[config.mk]
export PLATFORM = ihp-sg13g2
export DESIGN_NAME = timer_sched_flat
export DESIGN_NICKNAME = d
export VERILOG_FILES = /design/src/rtl/timer_sched_if.sv /design/src/rtl/timer_sched.sv /design/src/flat_wrapper.sv
export SDC_FILE = /design/constraint.sdc
export NUM_CORES = 1
export LEC_CHECK = 0
export CORE_ASPECT_RATIO = 0.9
export CORE_MARGIN = 20
export CORE_UTILIZATION = 64
export CTS_CLUSTER_DIAMETER = 100
export DETAILED_ROUTE_END_ITERATION = 10
export DONT_BUFFER_PORTS = 1
export PLACE_DENSITY = 0.8
export SYNTH_ARGS = -nofsm -noshare
export SYNTH_HDL_FRONTEND = slang
export SYNTH_SLANG_ARGS = --single-unit
export TNS_END_PERCENT = 10
[constraint.sdc]
create_clock -name clk -period 2.8 [get_ports clk]
set_input_delay 0.14 -clock clk [delete_from_list [all_inputs] [get_ports clk]]
set_output_delay 0.14 -clock clk [all_outputs]
set_load 0.02 [all_outputs]
[src/rtl/timer_sched_if.sv]
// rtl/timer_sched_if.sv - arm/cancel/ack request and timer status bundle for timer_sched
interface timer_sched_if #(
    parameter int WIDTH = 36,
    parameter int NCH   = 4
);
    localparam int CW = (NCH > 1) ? $clog2(NCH) : 1;

    logic             arm_valid;
    logic             arm_ready;
    logic [CW-1:0]    arm_ch;
    logic [WIDTH-1:0] arm_delay;
    logic             cancel_valid;
    logic [CW-1:0]    cancel_ch;
    logic             ack_valid;
    logic [CW-1:0]    ack_ch;
    logic [WIDTH-1:0] now;
    logic [NCH-1:0]   armed;
    logic [NCH-1:0]   fire;
    logic [NCH-1:0]   pend;
    logic             irq;

    modport master (
        output arm_valid, arm_ch, arm_delay, cancel_valid, cancel_ch, ack_valid, ack_ch,
        input  arm_ready, now, armed, fire, pend, irq
    );

    modport slave (
        input  arm_valid, arm_ch, arm_delay, cancel_valid, cancel_ch, ack_valid, ack_ch,
        output arm_ready, now, armed, fire, pend, irq
    );
endinterface

[src/rtl/timer_sched.sv]
// rtl/timer_sched.sv - free-running time base with NCH one-shot deadline channels
module timer_sched #(
    parameter int WIDTH = 36,
    parameter int NCH   = 4
) (
    input logic          clk,
    input logic          reset,
    timer_sched_if.slave bus
);
    localparam int CW = (NCH > 1) ? $clog2(NCH) : 1;

    logic [WIDTH-1:0] now_q;
    logic [NCH-1:0]   armed_q;
    logic [NCH-1:0]   pend_q;
    logic             irq_q;
    logic [WIDTH-1:0] deadline_q [NCH];

    logic             arm_accept;
    logic [WIDTH-1:0] eff_delay;
    logic [WIDTH-1:0] new_deadline;
    logic [NCH-1:0]   arm_sel;
    logic [NCH-1:0]   cancel_sel;
    logic [NCH-1:0]   ack_sel;
    logic [NCH-1:0]   fire_c;
    logic [NCH-1:0]   pend_next;

    assign arm_accept   = bus.arm_valid && !reset;
    assign eff_delay    = (bus.arm_delay == '0) ? WIDTH'(1) : bus.arm_delay;
    assign new_deadline = now_q + eff_delay;

    // Index decode never matches an out-of-range channel, so such requests fall through.
    // A cancel only suppresses a fire when no arm to the same channel wins this cycle.
    always_comb begin
        arm_sel    = '0;
        cancel_sel = '0;
        ack_sel    = '0;
        fire_c     = '0;
        for (int i = 0; i < NCH; i++) begin
            arm_sel[i]    = arm_accept && (bus.arm_ch == CW'(i));
            cancel_sel[i] = bus.cancel_valid && (bus.cancel_ch == CW'(i));
            ack_sel[i]    = bus.ack_valid && (bus.ack_ch == CW'(i));
            fire_c[i]     = !reset && armed_q[i] && (deadline_q[i] == now_q)
                            && !(cancel_sel[i] && !arm_sel[i]);
        end
    end

    assign pend_next = (pend_q & ~ack_sel) | fire_c;

    always_ff @(posedge clk) begin
        if (reset) begin
            now_q   <= '0;
            armed_q <= '0;
            pend_q  <= '0;
            irq_q   <= 1'b0;
        end else begin
            now_q  <= now_q + WIDTH'(1);
            pend_q <= pend_next;
            irq_q  <= |pend_next;
            for (int i = 0; i < NCH; i++) begin
                if (arm_sel[i]) begin
                    armed_q[i] <= 1'b1;
                end else if (cancel_sel[i] || fire_c[i]) begin
                    armed_q[i] <= 1'b0;
                end
            end
        end
    end

    // Deadlines are only meaningful while armed, so they carry no reset.
    always_ff @(posedge clk) begin
        for (int i = 0; i < NCH; i++) begin
            if (arm_sel[i]) begin
                deadline_q[i] <= new_deadline;
            end
        end
    end

    assign bus.now       = reset ? '0 : now_q;
    assign bus.arm_ready = !reset;
    assign bus.armed     = reset ? '0 : armed_q;
    assign bus.fire      = fire_c;
    assign bus.pend      = reset ? '0 : pend_q;
    assign bus.irq       = !reset && irq_q;
endmodule

[src/flat_wrapper.sv]
// flat-port wrapper written by rule: the top's interface ports become plain ports
module timer_sched_flat 
#(
    parameter int WIDTH = 36,
    parameter int NCH   = 4
)
  (clk, reset, bus_arm_valid, bus_arm_ch, bus_arm_delay, bus_cancel_valid, bus_cancel_ch, bus_ack_valid, bus_ack_ch, bus_arm_ready, bus_now, bus_armed, bus_fire, bus_pend, bus_irq);
  timer_sched_if #(.WIDTH(WIDTH), .NCH(NCH)) bus_i ();
  input logic clk;
  input logic reset;
  input wire logic [$bits(bus_i.arm_valid)-1:0] bus_arm_valid;
  input wire logic [$bits(bus_i.arm_ch)-1:0] bus_arm_ch;
  input wire logic [$bits(bus_i.arm_delay)-1:0] bus_arm_delay;
  input wire logic [$bits(bus_i.cancel_valid)-1:0] bus_cancel_valid;
  input wire logic [$bits(bus_i.cancel_ch)-1:0] bus_cancel_ch;
  input wire logic [$bits(bus_i.ack_valid)-1:0] bus_ack_valid;
  input wire logic [$bits(bus_i.ack_ch)-1:0] bus_ack_ch;
  output wire logic [$bits(bus_i.arm_ready)-1:0] bus_arm_ready;
  output wire logic [$bits(bus_i.now)-1:0] bus_now;
  output wire logic [$bits(bus_i.armed)-1:0] bus_armed;
  output wire logic [$bits(bus_i.fire)-1:0] bus_fire;
  output wire logic [$bits(bus_i.pend)-1:0] bus_pend;
  output wire logic [$bits(bus_i.irq)-1:0] bus_irq;
  assign bus_i.arm_valid = bus_arm_valid;
  assign bus_i.arm_ch = bus_arm_ch;
  assign bus_i.arm_delay = bus_arm_delay;
  assign bus_i.cancel_valid = bus_cancel_valid;
  assign bus_i.cancel_ch = bus_cancel_ch;
  assign bus_i.ack_valid = bus_ack_valid;
  assign bus_i.ack_ch = bus_ack_ch;
  assign bus_arm_ready = bus_i.arm_ready;
  assign bus_now = bus_i.now;
  assign bus_armed = bus_i.armed;
  assign bus_fire = bus_i.fire;
  assign bus_pend = bus_i.pend;
  assign bus_irq = bus_i.irq;
  timer_sched #(.WIDTH(WIDTH), .NCH(NCH)) u_core (.clk(clk), .reset(reset), .bus(bus_i));
endmodule
# After elaboration in Yosys (flattened, before gate mapping)
# Memory sizes are Yosys's and may differ from the RTL's.
# Cells that the tools add are included.
# Widths: inputs -> output; s select.
[word_totals]
ff_bits = 45
mem_bits_rw = 144
input_bits = 47
out_inout_bits = 50
word_cells = 110
memories = 1
[classes]
add_sub_neg = 2
n_eq_ne = 13
n_mux = 29
bitwise_logic = 3
reduce_logical = 55
[memory_table]
columns = ["memory", "depth", "width", "read_ports", "rd_clocked_by_memory_dff", "wr", "line", "rtl"]
rows = [
  ["u_core.deadline_q", 4, 36, 4, 0, 1, "timer_sched.sv:16", "logic [WIDTH-1:0] deadline_q [NCH];"],
]
[ops]
columns = ["operator", "n"]
rows = [
  ["$mux 36", 5],
  ["$eq 36x36->1", 4],
  ["$reduce_or 36->1", 3],
  ["$add 36x1->36 const B", 1],
  ["$add 36x36->36", 1],
  ["$logic_not 36->1", 1],
  ["$logic_and 1x1->1", 30],
  ["$mux 1", 19],
  ["$eq 2x2->1 const B", 6],
  ["$logic_not 1->1", 9],
  ["$mux 4", 2],
  ["$reduce_bool 2->1", 4],
  ["$eq 2x1->1 const B", 3],
  ["$logic_not 2->1", 3],
  ["$mux 2", 3],
  ["$and 4x4->4", 1],
  ["$logic_or 1x1->1", 4],
  ["$not 4->4", 1],
  ["$or 4x4->4", 1],
  ["$reduce_or 4->1", 1],
]

# Longest topological paths before layout
# Gate-level depths: netlist (run 1).
[logic_depth]
depth_word = 10
mapped_depth = 14
mapped_depth_nobuf = 11

# Worst setup path after synthesis (run 1)
# OpenSTA, ideal clock, no wires.
[synth_timing]
path_kind = "register -> register"
start = "register u_core.now_q[3]"
end = "register u_core.now_q[35]"
setup_ps = 122
arrival_time_ps = 2008
required_ps = 2678
slack_ps = 670
stages_incl_launch_ff = 15
path_buffers = 3
period_less_slack_ps = 2130
cell_sequence = "dfrbpq_1 > buf_8 > and4_1 > buf_2 > nand4_1 > nor3_2 > nand2_1 > or4_1 > nor4_2 > and4_1 > buf_2 > and4_1 > nand3_1 > xor2_1 > nor2_1"
[synth_via]
elab_chain_cells = 1
[synth_lines]
columns = ["item", "line", "rtl"]
rows = [
  ["from (decl)", "timer_sched.sv:12", "logic [WIDTH-1:0] now_q;"],
  ["from (signal assigned)", "timer_sched.sv:56", "now_q <= now_q + WIDTH'(1);"],
  ["$add 36x1->36", "timer_sched.sv:56", ""],
]
# No other way between the ends.
# A chain may end at the register's enable or synchronous reset.

# Worst setup path in the final report (run 1)
[layout_timing]
start = "register u_core.now_q[3]"
end = "memory u_core.deadline_q[3][26]"
[layout_via]
elab_chain_cells = 4
[layout_lines]
columns = ["item", "line", "rtl"]
rows = [
  ["$add 36x36->36 (*)", "timer_sched.sv:29", "assign new_deadline = now_q + eff_delay;"],
  ["$mux 36 (no line) (2 in series)", "n/a", ""],
  ["$mux 36 (no line) (*)", "n/a", ""],
  ["to (decl)", "timer_sched.sv:16", ""],
]
# Every way passes the cells marked *; elsewhere a longest branch is shown, timed or not.

==> results by group, run 1 <==
Status
  • Status: finished, violations left
  • Failing checks: max-fanout violations

Detailed routing
  • Drt first pass iters: 4
  • Wl on Metal2: 24,800 µm
  • DRT iter0 DRCs: 599
  • Post-DRT Antenna Nets: 0
  • DRC viols: 0
  • Drt wl/cell: 30.6 µm
  • Vias: 10,800
  • Metal3 wire length: 23,700 µm
  • Final wirelength: 51,600 µm
  • DR vias/cell: 6.40
  • DR WL Metal4: 3020 µm

Timing
  • Worst Clk Skew: 8.16 ps
  • Setup TNS: 0 ps
  • Final setup fails: 0
  • Max-fanout violation count: 1
  • Fin Hold WS: 5.51 ps
  • Pins over their slew limit: 0
  • Hold Violations, Final: 0
  • Worst slew pin tran: 479 ps
  • RSZ-0062 raised after global routing: no
  • Fmax: 389 MHz
  • Post-route minimum period: 2570 ps
  • Relative slew slack: 80.9%
  • Tcrit/Tclk final: 91.9%

Global routing
  • Tot GR Track Use: 13.4%
  • Initial antenna violation count: 0
  • Congestion Overflow GR: 0
  • Largest net degree at the start of global routing: 49
  • Global-route wire length before repair: 76,500 µm
  • Vias in the first global route: 10,400

Setup path
  • R2R depth: 14
  • CP Class: reg -> reg
  • Crit path required time: 3050 ps
  • Critical path's largest stage delay: 270 ps
  • Cells along the critical path: buf_1, nor2_1, o21ai_1, a221oi_1, o21ai_1, nor2b_1, a221oi_1, buf_1, o21ai_1, a21oi_1, nor3_2, xnor2_1, buf_2, o21ai_1
  • CP startpoint kind: register
  • Critical path arrival: 2820 ps
  • Worst reg2reg endpoint: u_core.deadline_q[3][26]
  • Slowest cell on crit path: nor3_2
  • Flop-to-flop setup slack: 230 ps
  • Most frequent CP cell: o21ai_1
  • Crit. End Element: register
  • Max Fanout on Critical Path: 8
  • R2R Path Start: u_core.now_q[3]

Hold path
  • Hold path depth: 3
  • Worst Hold End: u_core.deadline_q[0][16]
  • Hold Crit Class: in -> reg
  • Min-Delay Startpoint: bus_arm_delay[15]

Clocking
  • H-tree depth: 5
  • Later-pin clock latency in the skew report: 380 ps
  • Root Driver: buf_8
  • CTS tree: done
  • CTS buffer count: 49
  • CTS max path bufs: 3
  • Clock slew at reported path FFs: 30 ps
  • Clock sink count: 189

Logic synthesis
  • Synth Warn #: 1
  • Sequential area share after synthesis: 42.1%
  • Synth cell types: 38
  • Top_reg_cell synth: dfrbpq_1
  • Synth Register Bits: 189
  • Cell Area, Synth: 22,000 µm²
  • Cells after synthesis: 1,453
  • Mean Syn Cell Area: 15.1 µm²

Layout
  • Share of cells above drive strength 1: 3.80%
  • Commonest non-fill, non-tap cell in the layout: nand2_1
  • Synthesis-to-layout area growth: 11.9%
  • Ant. Diodes: 0
  • Commonest cells after routing, fill and taps aside: nand2_1, dfrbpq_1, tiehi, o21ai_1, xnor2_1
  • Post-layout net count: 1,731

Floorplan
  • IO Count: 97
  • Die ar.: 50,800 µm²
  • Rows: 45
  • Die Wd: 235 µm
  • Core area: 33,100 µm²
  • Initial Util: 66.3%
  • Taps Inserted: 0
  • Die Y: 216 µm

Place
  • Final HPWL DP: 39,700 µm
  • PortBufs: 0
  • Gpl congestion: 0.509

Power
  • Max rail drop VDD: 6.10 mV
  • Leakage: 674 nW
  • NetSw: 1.51 mW
  • Sw frac: 19.6%
  • PD cells: 314 nW/µm²
  • Clk pwr share: 33.4%
  • Flop pwr share: 56.6%
  • P_int: 6.20 mW
  • Gate power share: 10.0%

Run
  • Number of max-cap violations: 0
## synth_stat cells, types with 2 or more instances
cell | count | share of area (%)
nor2b_1 | 45 | 1.9
dfrbpq_1 | 189 | 42
a22oi_1 | 10 | 0.49
xor2_1 | 106 | 7.0
mux2_1 | 11 | 0.91
a221oi_1 | 19 | 1.3
buf_4 | 6 | 0.40
or4_1 | 8 | 0.53
buf_8 | 6 | 0.64
and2_1 | 23 | 0.95
nor2_1 | 116 | 3.8
nor4_1 | 41 | 2.0
buf_1 | 83 | 2.7
nor3_1 | 29 | 1.2
xnor2_1 | 128 | 8.5
buf_16 | 2 | 0.41
and3_1 | 4 | 0.23
nand4_1 | 33 | 1.6
nor2_2 | 2 | 0.099
buf_2 | 26 | 1.1
a21oi_1 | 55 | 2.3
nand2b_1 | 20 | 0.83
nand3_1 | 29 | 1.2
a21o_1 | 16 | 0.93
nand2_1 | 191 | 6.3
nor3_2 | 4 | 0.30
o21ai_1 | 187 | 7.7
and4_1 | 4 | 0.26
nor4_2 | 2 | 0.20
inv_1 | 31 | 0.77
nand3b_1 | 8 | 0.46
or2_1 | 13 | 0.54
## layout make-up
type | count | area [µm²]
Inverter | 31 | 169
Timing Repair Buffer | 115 | 884
Fill cell | 1518 | 8560
Tie cell | 189 | 1370
Multi-Input combinational cell | 1109 | 11400
Sequential cell | 189 | 9260
Clock buffer | 49 | 1500
Clock inverter | 3 | 16.3
## stage by stage
stage / std cells / cell area (µm²) / worst slack (ps) / utilization, % / power, mW
after global placement: 1620 / 22900 / 357 / 69.1 / 5.08
after detailed placement: 1620 / 22900 / 270 / 69.1 / 5.12
after floorplan: 1641 / 23300 / 670 / - / 4.91
final: 1685 / 24600 / 226 / 74.2 / 7.72
after global routing: 1685 / 24600 / 4.90 / 74.2 / 7.92
after CTS: 1677 / 24500 / 232 / 74.0 / 7.68
## power groups by stage
stage	sequential, mW	combinational, mW	clock [mW]
3_5_place_dp	4.39	0.730	0
4_1_cts	4.36	0.751	2.57
2_1_floorplan	4.33	0.577	0
3_3_place_gp	4.37	0.709	0
5_1_grt	4.39	0.849	2.69
6_report	4.37	0.774	2.57
## worst max-delay path: cells and delay by family, from the launching register on
kind	cells	cell delay (ps)
buf+inv	3	480
compound gates	7	1000
xor+xnor	1	160
flops	1	220
simple gates	3	580
## sequential cells by signal, summed over array words and instances, names as in the netlist
register / count
u_core.deadline_q: 144
u_core.now_q: 36
u_core.armed_q: 4
u_core.pend_q: 4
u_core.irq_q: 1
## per-layer routing
layer   share of wire, %  up-vias  global-route usage [%]
Metal1                 -     5311                       -
Metal2                48     5042                    32.3
Metal3                46      428                    21.8
Metal4               5.9        0                   0.553
Metal5                 0        -                       0
## cell families (layout without fill, tap and decap cells)
kind of cell	count (synthesis)	after routing	share of synthesized area, %
muxes	11	11	0.909
DFF	189	189	42.1
xor gates and xnor gates	234	234	15.5
and+or+nand+nor	576	576	22.7
AOI/OAI and AO/OA	288	288	12.7
other	1	189	0.0330
buffers and inverters	154	198	6.04
## worst max path at each step
| stage | from | end |
|---|---|---|
| 2_1_floorplan | u_core.now_q[3] | u_core.now_q[35] |
| 3_3_place_gp | u_core.now_q[1] | u_core.now_q[35] |
| 3_5_place_dp | u_core.now_q[3] | u_core.deadline_q[1][26] |
| 4_1_cts | u_core.now_q[3] | u_core.deadline_q[3][26] |
| 5_1_grt | u_core.now_q[3] | u_core.deadline_q[1][15] |
| 6_report | u_core.now_q[3] | u_core.deadline_q[3][26] |
## what timing repair did
action,4_1_cts,5_1_grt
gates resized for setup,0,1
setup buffers,0,1
endpoints found under the hold margin,44,0
hold buffers,5,0
setup endpoints to repair,0,5
No activity file was read; power rests on OpenSTA's default activity.
==> inputs of run 2 (changes only) <==
- PLACE_DENSITY: 0.8 -> 0.9
- clock period: 2.8 -> 2.7 ns (I/O delays scaled with it)
==> run 2 against run 1 <==
- the flow still finishes with violations (max-fanout violations)
- sequential power rose by 4%
- global-route usage is 0.24 points higher
- worst setup slack worse by 85 ps
- combinational power up 6.1%
- count of clock-buffer cells in the layout did not move
- clock power is 4% higher
- utilization up 0.61 points
- total power grew 4.1%
- highest routed layer is now Metal5
- register-to-register slack worse by 90 ps
- sequential share of layout area is 0.31 points lower
- sequential cell count did not move
- clock skew is 17 ps higher
==> results by group, run 2 (same netlist as run 1, synthesis figures left out) <==
Status
  • Status: finished, violations left
  • Failing checks: max-fanout violations

Floorplan
  • IO Count: 97 (unchanged)
  • Die Y: 216 µm (unchanged)
  • Taps Inserted: 0 (unchanged)
  • Rows: 45 (unchanged)
  • Core area: 33,100 µm² (unchanged)
  • Die Wd: 235 µm (unchanged)
  • Initial Util: 66.3% (unchanged)
  • Die ar.: 50,800 µm² (unchanged)

Place
  • Final HPWL DP: 40,300 µm (+1.3%)
  • Gpl congestion: 0.543 (+6.6%)
  • PortBufs: 0 (unchanged)
  • Worst slack at placement: 129 ps (-141 ps)

Global routing
  • Initial antenna violation count: 0 (unchanged)
  • Metal4 Resource Use GR: 1.12% (+0.56 points)
  • Metal2 global-route usage: 33.1% (+0.80 points)
  • Congestion Overflow GR: 0 (unchanged)
  • Tot GR Track Use: 13.6% (+0.24 points)
  • Vias in the first global route: 10,500 (+0.99%)
  • Metal3 usage: 21.6% (-0.28 points)
  • Global-route wire length before repair: 77,800 µm (+1.7%)
  • Largest net degree at the start of global routing: 49 (unchanged)
  • Gr busiest metal: Metal2

Clocking
  • Later-pin clock latency in the skew report: 390 ps (about the same)
  • Clock slew at reported path FFs: 30 ps (about the same)
  • CTS tree: done
  • CTS max path bufs: 3 (unchanged)
  • H-tree depth: 5 (unchanged)
  • CTS buffer count: 49 (unchanged)
  • Clock sink count: 189 (unchanged)
  • Root Driver: buf_8

Timing
  • Final setup margin: 141 ps (-85.3 ps)
  • Pins over their slew limit: 0 (unchanged)
  • Tcrit/Tclk final: 94.8% (+2.9 points)
  • Setup TNS: 0 ps (unchanged)
  • Post-route minimum period: 2560 ps (-14.7 ps)
  • Relative slew slack: 80.2% (-0.70 points)
  • Worst Clk Skew: 25.0 ps (+16.9 ps)
  • Fmax: 391 MHz (+0.57%)
  • Final setup fails: 0 (unchanged)
  • Max-fanout violation count: 1 (unchanged)
  • Hold Violations, Final: 0 (unchanged)
  • RSZ-0062 raised after global routing: no
  • Worst slew pin tran: 496 ps (+17.6 ps)

Layout
  • Synthesis-to-layout area growth: 12.8%
  • Fillers: 1,420 (-6.5%)
  • Area occupied by multi-input gates: 11,400 µm² (about the same)
  • Reg area: 9260 µm² (unchanged)
  • Commonest non-fill, non-tap cell in the layout: nand2_1
  • Largest regs: u_core.deadline_q: 144 flops, u_core.now_q: 36 flops
  • Register name with the most flops: u_core.deadline_q
  • Commonest cells after routing, fill and taps aside: nand2_1, dfrbpq_1, tiehi, o21ai_1, xnor2_1
  • Max reg flops: 144 (unchanged)
  • Share of cells above drive strength 1: 3.82% (+0.023 points)
  • Ant. Diodes: 0 (unchanged)
  • Post-layout net count: 1,747 (+0.92%)

Run
  • Number of max-cap violations: 0 (unchanged)

Setup path
  • Flop-to-flop setup slack: 140 ps (-90 ps)
  • Cells along the critical path: buf_1, xnor2_1, nor3_1, and4_1, o21ai_1, nor2b_1, a221oi_1, buf_1, o21ai_1, nand2_1, a21oi_1, xnor2_1, o21ai_1
  • Crit. End Element: register
  • Crit path required time: 2950 ps (-100 ps)
  • Most frequent CP cell: o21ai_1
  • Slowest cell on crit path: a221oi_1
  • Max Fanout on Critical Path: 7 (-1)
  • Critical path's largest stage delay: 290 ps (+20 ps)
  • Critical path arrival: 2810 ps (about the same)
  • CP startpoint kind: register
  • CP Class: reg -> reg

Detailed routing
  • DR vias/cell: 6.59 (+2.9%)
  • Vias: 11,200 (+3.9%)
  • DRC viols: 0 (unchanged)
  • Final wirelength: 53,200 µm (+3.1%)
  • Drt wl/cell: 31.3 µm (+2.1%)
  • DRT iter0 DRCs: 818 (+37%)
  • Post-DRT Antenna Nets: 0 (unchanged)
  • Drt first pass iters: 5 (+1)

Power
  • Max rail drop VDD: 11.8 mV (+94%)
  • PD cells: 324 nW/µm² (+3.2%)
  • Leakage: 678 nW (+0.69%)

Hold path
  • Hold Crit Class: in -> reg
## run 2: power breakdown
group | internal [mW] | switching, mW | total [mW]
clock | 1.76 | 0.907 | 2.67
sequential | 4.34 | 0.201 | 4.54
combinational | 0.338 | 0.483 | 0.821
total | 6.44 | 1.59 | 8.03
## run 2: critical path, delay by kind of cell (launching register included)
kind / cells / cell delay (ps)
AOI/OAI and AO/OA: 5 / 700
xor gates and xnor gates: 2 / 420
DFF: 1 / 230
and+or+nand+nor: 4 / 660
buffers and inverters: 2 / 420
## run 2: routing by layer
layer,vias to the layer above,routed length [µm]
Metal1,5356,-
Metal2,5175,24800
Metal3,650,23500
Metal4,23,4600
Metal5,-,233
## run 2: layout make-up
cell class              instances  area share [%]
clock buffers                  49            6.07
inverters                      31           0.681
tie cells                     189            5.53
clock inverters                 3          0.0659
repair buffers                131            4.39
multi-input cells            1109            45.9
flip-flops and latches        189            37.4
## run 2: through the flow
stage	total power [mW]	instance area, µm²	util (%)	hold slack [ps]	cells
final	8.03	24800	74.8	22.5	1701
after global routing	8.23	24800	74.8	7.82	1701
after CTS	7.98	24700	74.5	7.51	1691
after detailed placement	5.31	23000	69.3	227	1626
after global placement	5.26	23000	69.3	222	1626
after floorplan	5.09	23300	-	263	1641
## run 2: final timing paths
path / endpoint / start / depth (start not counted)
worst max-delay path: u_core.deadline_q[1][22] / u_core.now_q[10] / 13
worst min-delay path: u_core.deadline_q[0][16] / bus_arm_delay[15] / 3
worst max register to register: u_core.deadline_q[1][22] / u_core.now_q[10] / 13
worst min register to register: u_core.now_q[0] / u_core.now_q[0] / 1
## run 2: timing repair
item,CTS,global route
hold endpoints to repair,48,1
setup endpoints to repair,0,16
hold buffers,13,1
setup buffers,0,2
resized for setup,0,3
==> inputs of run 3 (changes only) <==
- CELL_PAD_IN_SITES_DETAIL_PLACEMENT: not set -> 0
- CELL_PAD_IN_SITES_GLOBAL_PLACEMENT: not set -> 2
- CORE_UTILIZATION: 64 -> 42
- PLACE_DENSITY: 0.9 -> 0.89
==> run 3 against run 2 <==
- the flow still finishes with violations (max-fanout violations)
- worst setup slack improved by 20 ps
- clock skew decreased by 20 ps
- combinational power decreased by 2%
- fmax increased by 0.78%
- sequential share of layout area decreased by 0.093 points
- via count decreased by 6.3%
- critical path depth decreased by 2
- count of clock-buffer cells in the layout unchanged
- sequential cell count unchanged
- worst hold slack got worse by 15 ps
- final area increased by 0.25%
- register-to-register slack improved by 20 ps
==> results by group, run 3 (same netlist as run 1, synthesis figures left out) <==
Status
  • Status: finished, violations left
  • Failing checks: max-fanout violations

Timing
  • Hold Violations, Final: 0 (unchanged)
  • Max-fanout violation count: 1 (unchanged)
  • RSZ-0062 raised after global routing: yes
  • Relative slew slack: 83.5% (+3.3 points)
  • Fmax: 394 MHz (+0.78%)
  • Final setup fails: 0 (unchanged)
  • Worst slew pin tran: 414 ps (-82.6 ps)
  • Post-route minimum period: 2540 ps (-19.7 ps)
  • Setup TNS: 0 ps (unchanged)
  • Worst Clk Skew: 5.24 ps (-19.8 ps)
  • Pins over their slew limit: 0 (unchanged)
  • Tcrit/Tclk final: 94.1% (-0.73 points)

Layout
  • Max reg flops: 144 (unchanged)
  • Post-layout net count: 1,756 (+0.52%)
  • Commonest non-fill, non-tap cell in the layout: nand2_1
  • Share of cells above drive strength 1: 3.86% (+0.038 points)
  • Commonest cells after routing, fill and taps aside: nand2_1, dfrbpq_1, tiehi, o21ai_1
  • Synthesis-to-layout area growth: 13.1%
  • Largest regs: u_core.deadline_q: 144 flops, u_core.now_q: 36 flops
  • Final core occ: 48.8% (-26 points)
  • Non-filler cells, final: 1,710 (+0.53%)
  • Ant. Diodes: 0 (unchanged)
  • Register name with the most flops: u_core.deadline_q

Power
  • PD cells: 323 nW/µm² (-0.38%)
  • Max rail drop VDD: 9.93 mV (-16%)
  • Leakage: 1740 nW (+160%)

Detailed routing
  • Drt first pass iters: 5 (unchanged)
  • Drt wl/cell: 32.2 µm (+3.0%)
  • Vias: 10,500 (-6.3%)
  • Final wirelength: 55,100 µm (+3.6%)
  • DRC viols: 0 (unchanged)
  • Post-DRT Antenna Nets: 0 (unchanged)
  • DRT iter0 DRCs: 554 (-32%)
  • DR vias/cell: 6.14 (-6.8%)

Place
  • Gpl congestion: 0.528 (-2.8%)
  • PortBufs: 0 (unchanged)
  • Final HPWL DP: 43,500 µm (+8.1%)
  • Placed Instances: 1,639 (+0.80%)

Floorplan
  • Die Wd: 281 µm (+19%)
  • Initial Util: 43.2% (-23 points)
  • Taps Inserted: 0 (unchanged)
  • Rows: 56 (+24%)
  • Core area: 50,900 µm² (+54%)
  • Die Y: 257 µm (+19%)
  • Die ar.: 72,200 µm² (+42%)
  • IO Count: 97 (unchanged)

Global routing
  • Gr busiest metal: Metal2
  • Initial antenna violation count: 0 (unchanged)
  • Congestion Overflow GR: 0 (unchanged)
  • Metal4 Resource Use GR: 0% (-1.1 points)
  • Metal2 global-route usage: 23.0% (-10 points)
  • Vias in the first global route: 10,500 (-0.076%)
  • Metal3 usage: 17.2% (-4.4 points)
  • Tot GR Track Use: 9.89% (-3.7 points)
  • Global-route wire length before repair: 79,600 µm (+2.3%)
  • Largest net degree at the start of global routing: 49 (unchanged)

Setup path
  • CP Buf/Inv Count: 0 (-2)
  • Crit path required time: 2950 ps (about the same)
  • Cells along the critical path: and4_1, nand4_1, nor3_2, nand2_2, or4_1, nor4_2, and4_2, and4_1, nand3_1, xor2_1, nor2_1
  • Crit. End Element: register
  • Slowest cell on crit path: nand4_1
  • CP Class: reg -> reg
  • Most frequent CP cell: and4_1
  • Family with the most delay on the worst path: simple AND/OR/NAND/NOR gates
  • Critical path arrival: 2790 ps (-20 ps)
  • Critical path's largest stage delay: 290 ps (about the same)
  • CP startpoint kind: register
  • Max Fanout on Critical Path: 7 (unchanged)

Clocking
  • CTS max path bufs: 3 (unchanged)
  • Clock slew at reported path FFs: 30 ps (about the same)
  • Clock sink count: 189 (unchanged)
  • H-tree depth: 5 (unchanged)
  • Root Driver: buf_8
  • Setup bufs post-CTS: 0 (unchanged)
  • CTS tree: done
  • CTS buffer count: 49 (unchanged)
  • Later-pin clock latency in the skew report: 380 ps (about the same)

Hold path
  • Hold Crit Class: in -> reg

Run
  • Number of max-cap violations: 0 (unchanged)
-- run 3: cell count changes in the layout (fill, tap and decap cells not counted) --
cell / delta
buf_1: +14
buf_2: -2
dlygate4sd3_1: -2
nor4_1: -2
nor4_2: +2
a21oi_1: +1
a21oi_2: -1
and4_1: -1
and4_2: +1
buf_4: -1
nand2_1: -1
nand2_2: +1
nor2b_1: -1
nor2b_2: +1
-- run 3: power by group --
group	internal (mW)	switching [mW]
Sequential	4.34	0.186
Clock	1.76	0.930
Combinational	0.337	0.465
-- run 3: timing repair --
action | 4_1_cts | 5_1_grt
endpoints found under the hold margin | 48 | 0
hold buffers | 12 | 0
setup endpoints to repair | 0 | 12
gates resized for setup | 0 | 5
-- run 3: cell type report --
cell class / count / area, µm²
Clock buffer: 49 / 1500
Clock inverter: 3 / 16.3
Fill cell: 3053 / 26100
Inverter: 31 / 169
Multi-Input combinational cell: 1109 / 11400
Sequential cell: 189 / 9260
Tie cell: 189 / 1370
Timing Repair Buffer: 140 / 1120
-- run 3: stage by stage --
step	power [mW]	setup slack [ps]	hold slack (ps)	instance area, µm²
2_1_floorplan	5.09	570	263	23300
3_3_place_gp	5.29	71.2	231	23100
3_5_place_dp	5.32	47.4	232	23100
4_1_cts	8.01	63.2	1.58	24800
5_1_grt	8.25	-7.19	3.67	24900
6_report	8.02	160	7.23	24900
-- run 3: per-layer routing --
| metal | wire [µm] | up-vias |
|---|---|---|
| Metal1 | - | 5374 |
| Metal2 | 27000 | 4950 |
| Metal3 | 26700 | 170 |
| Metal4 | 1360 | 2 |
| Metal5 | 43 | - |
-- run 3: final timing paths --
path | from | end | slack [ps] | cells after the start
worst max-delay path | u_core.now_q[3] | u_core.now_q[35] | 160 | 11
worst max register to register | u_core.now_q[3] | u_core.now_q[35] | 160 | 11
worst min register to register | u_core.deadline_q[3][22] | u_core.deadline_q[3][22] | 290 | 2
worst min-delay path | reset | u_core.armed_q[1] | 7 | 2
-- run 3: worst reg2reg max path: stages (launching register included) --
cell	delay, ps
dfrbpq_1	280
and4_1	220
nand4_1	290
nor3_2	210
nand2_2	130
or4_1	290
nor4_2	190
and4_2	280
and4_1	230
nand3_1	110
xor2_1	120
nor2_1	60
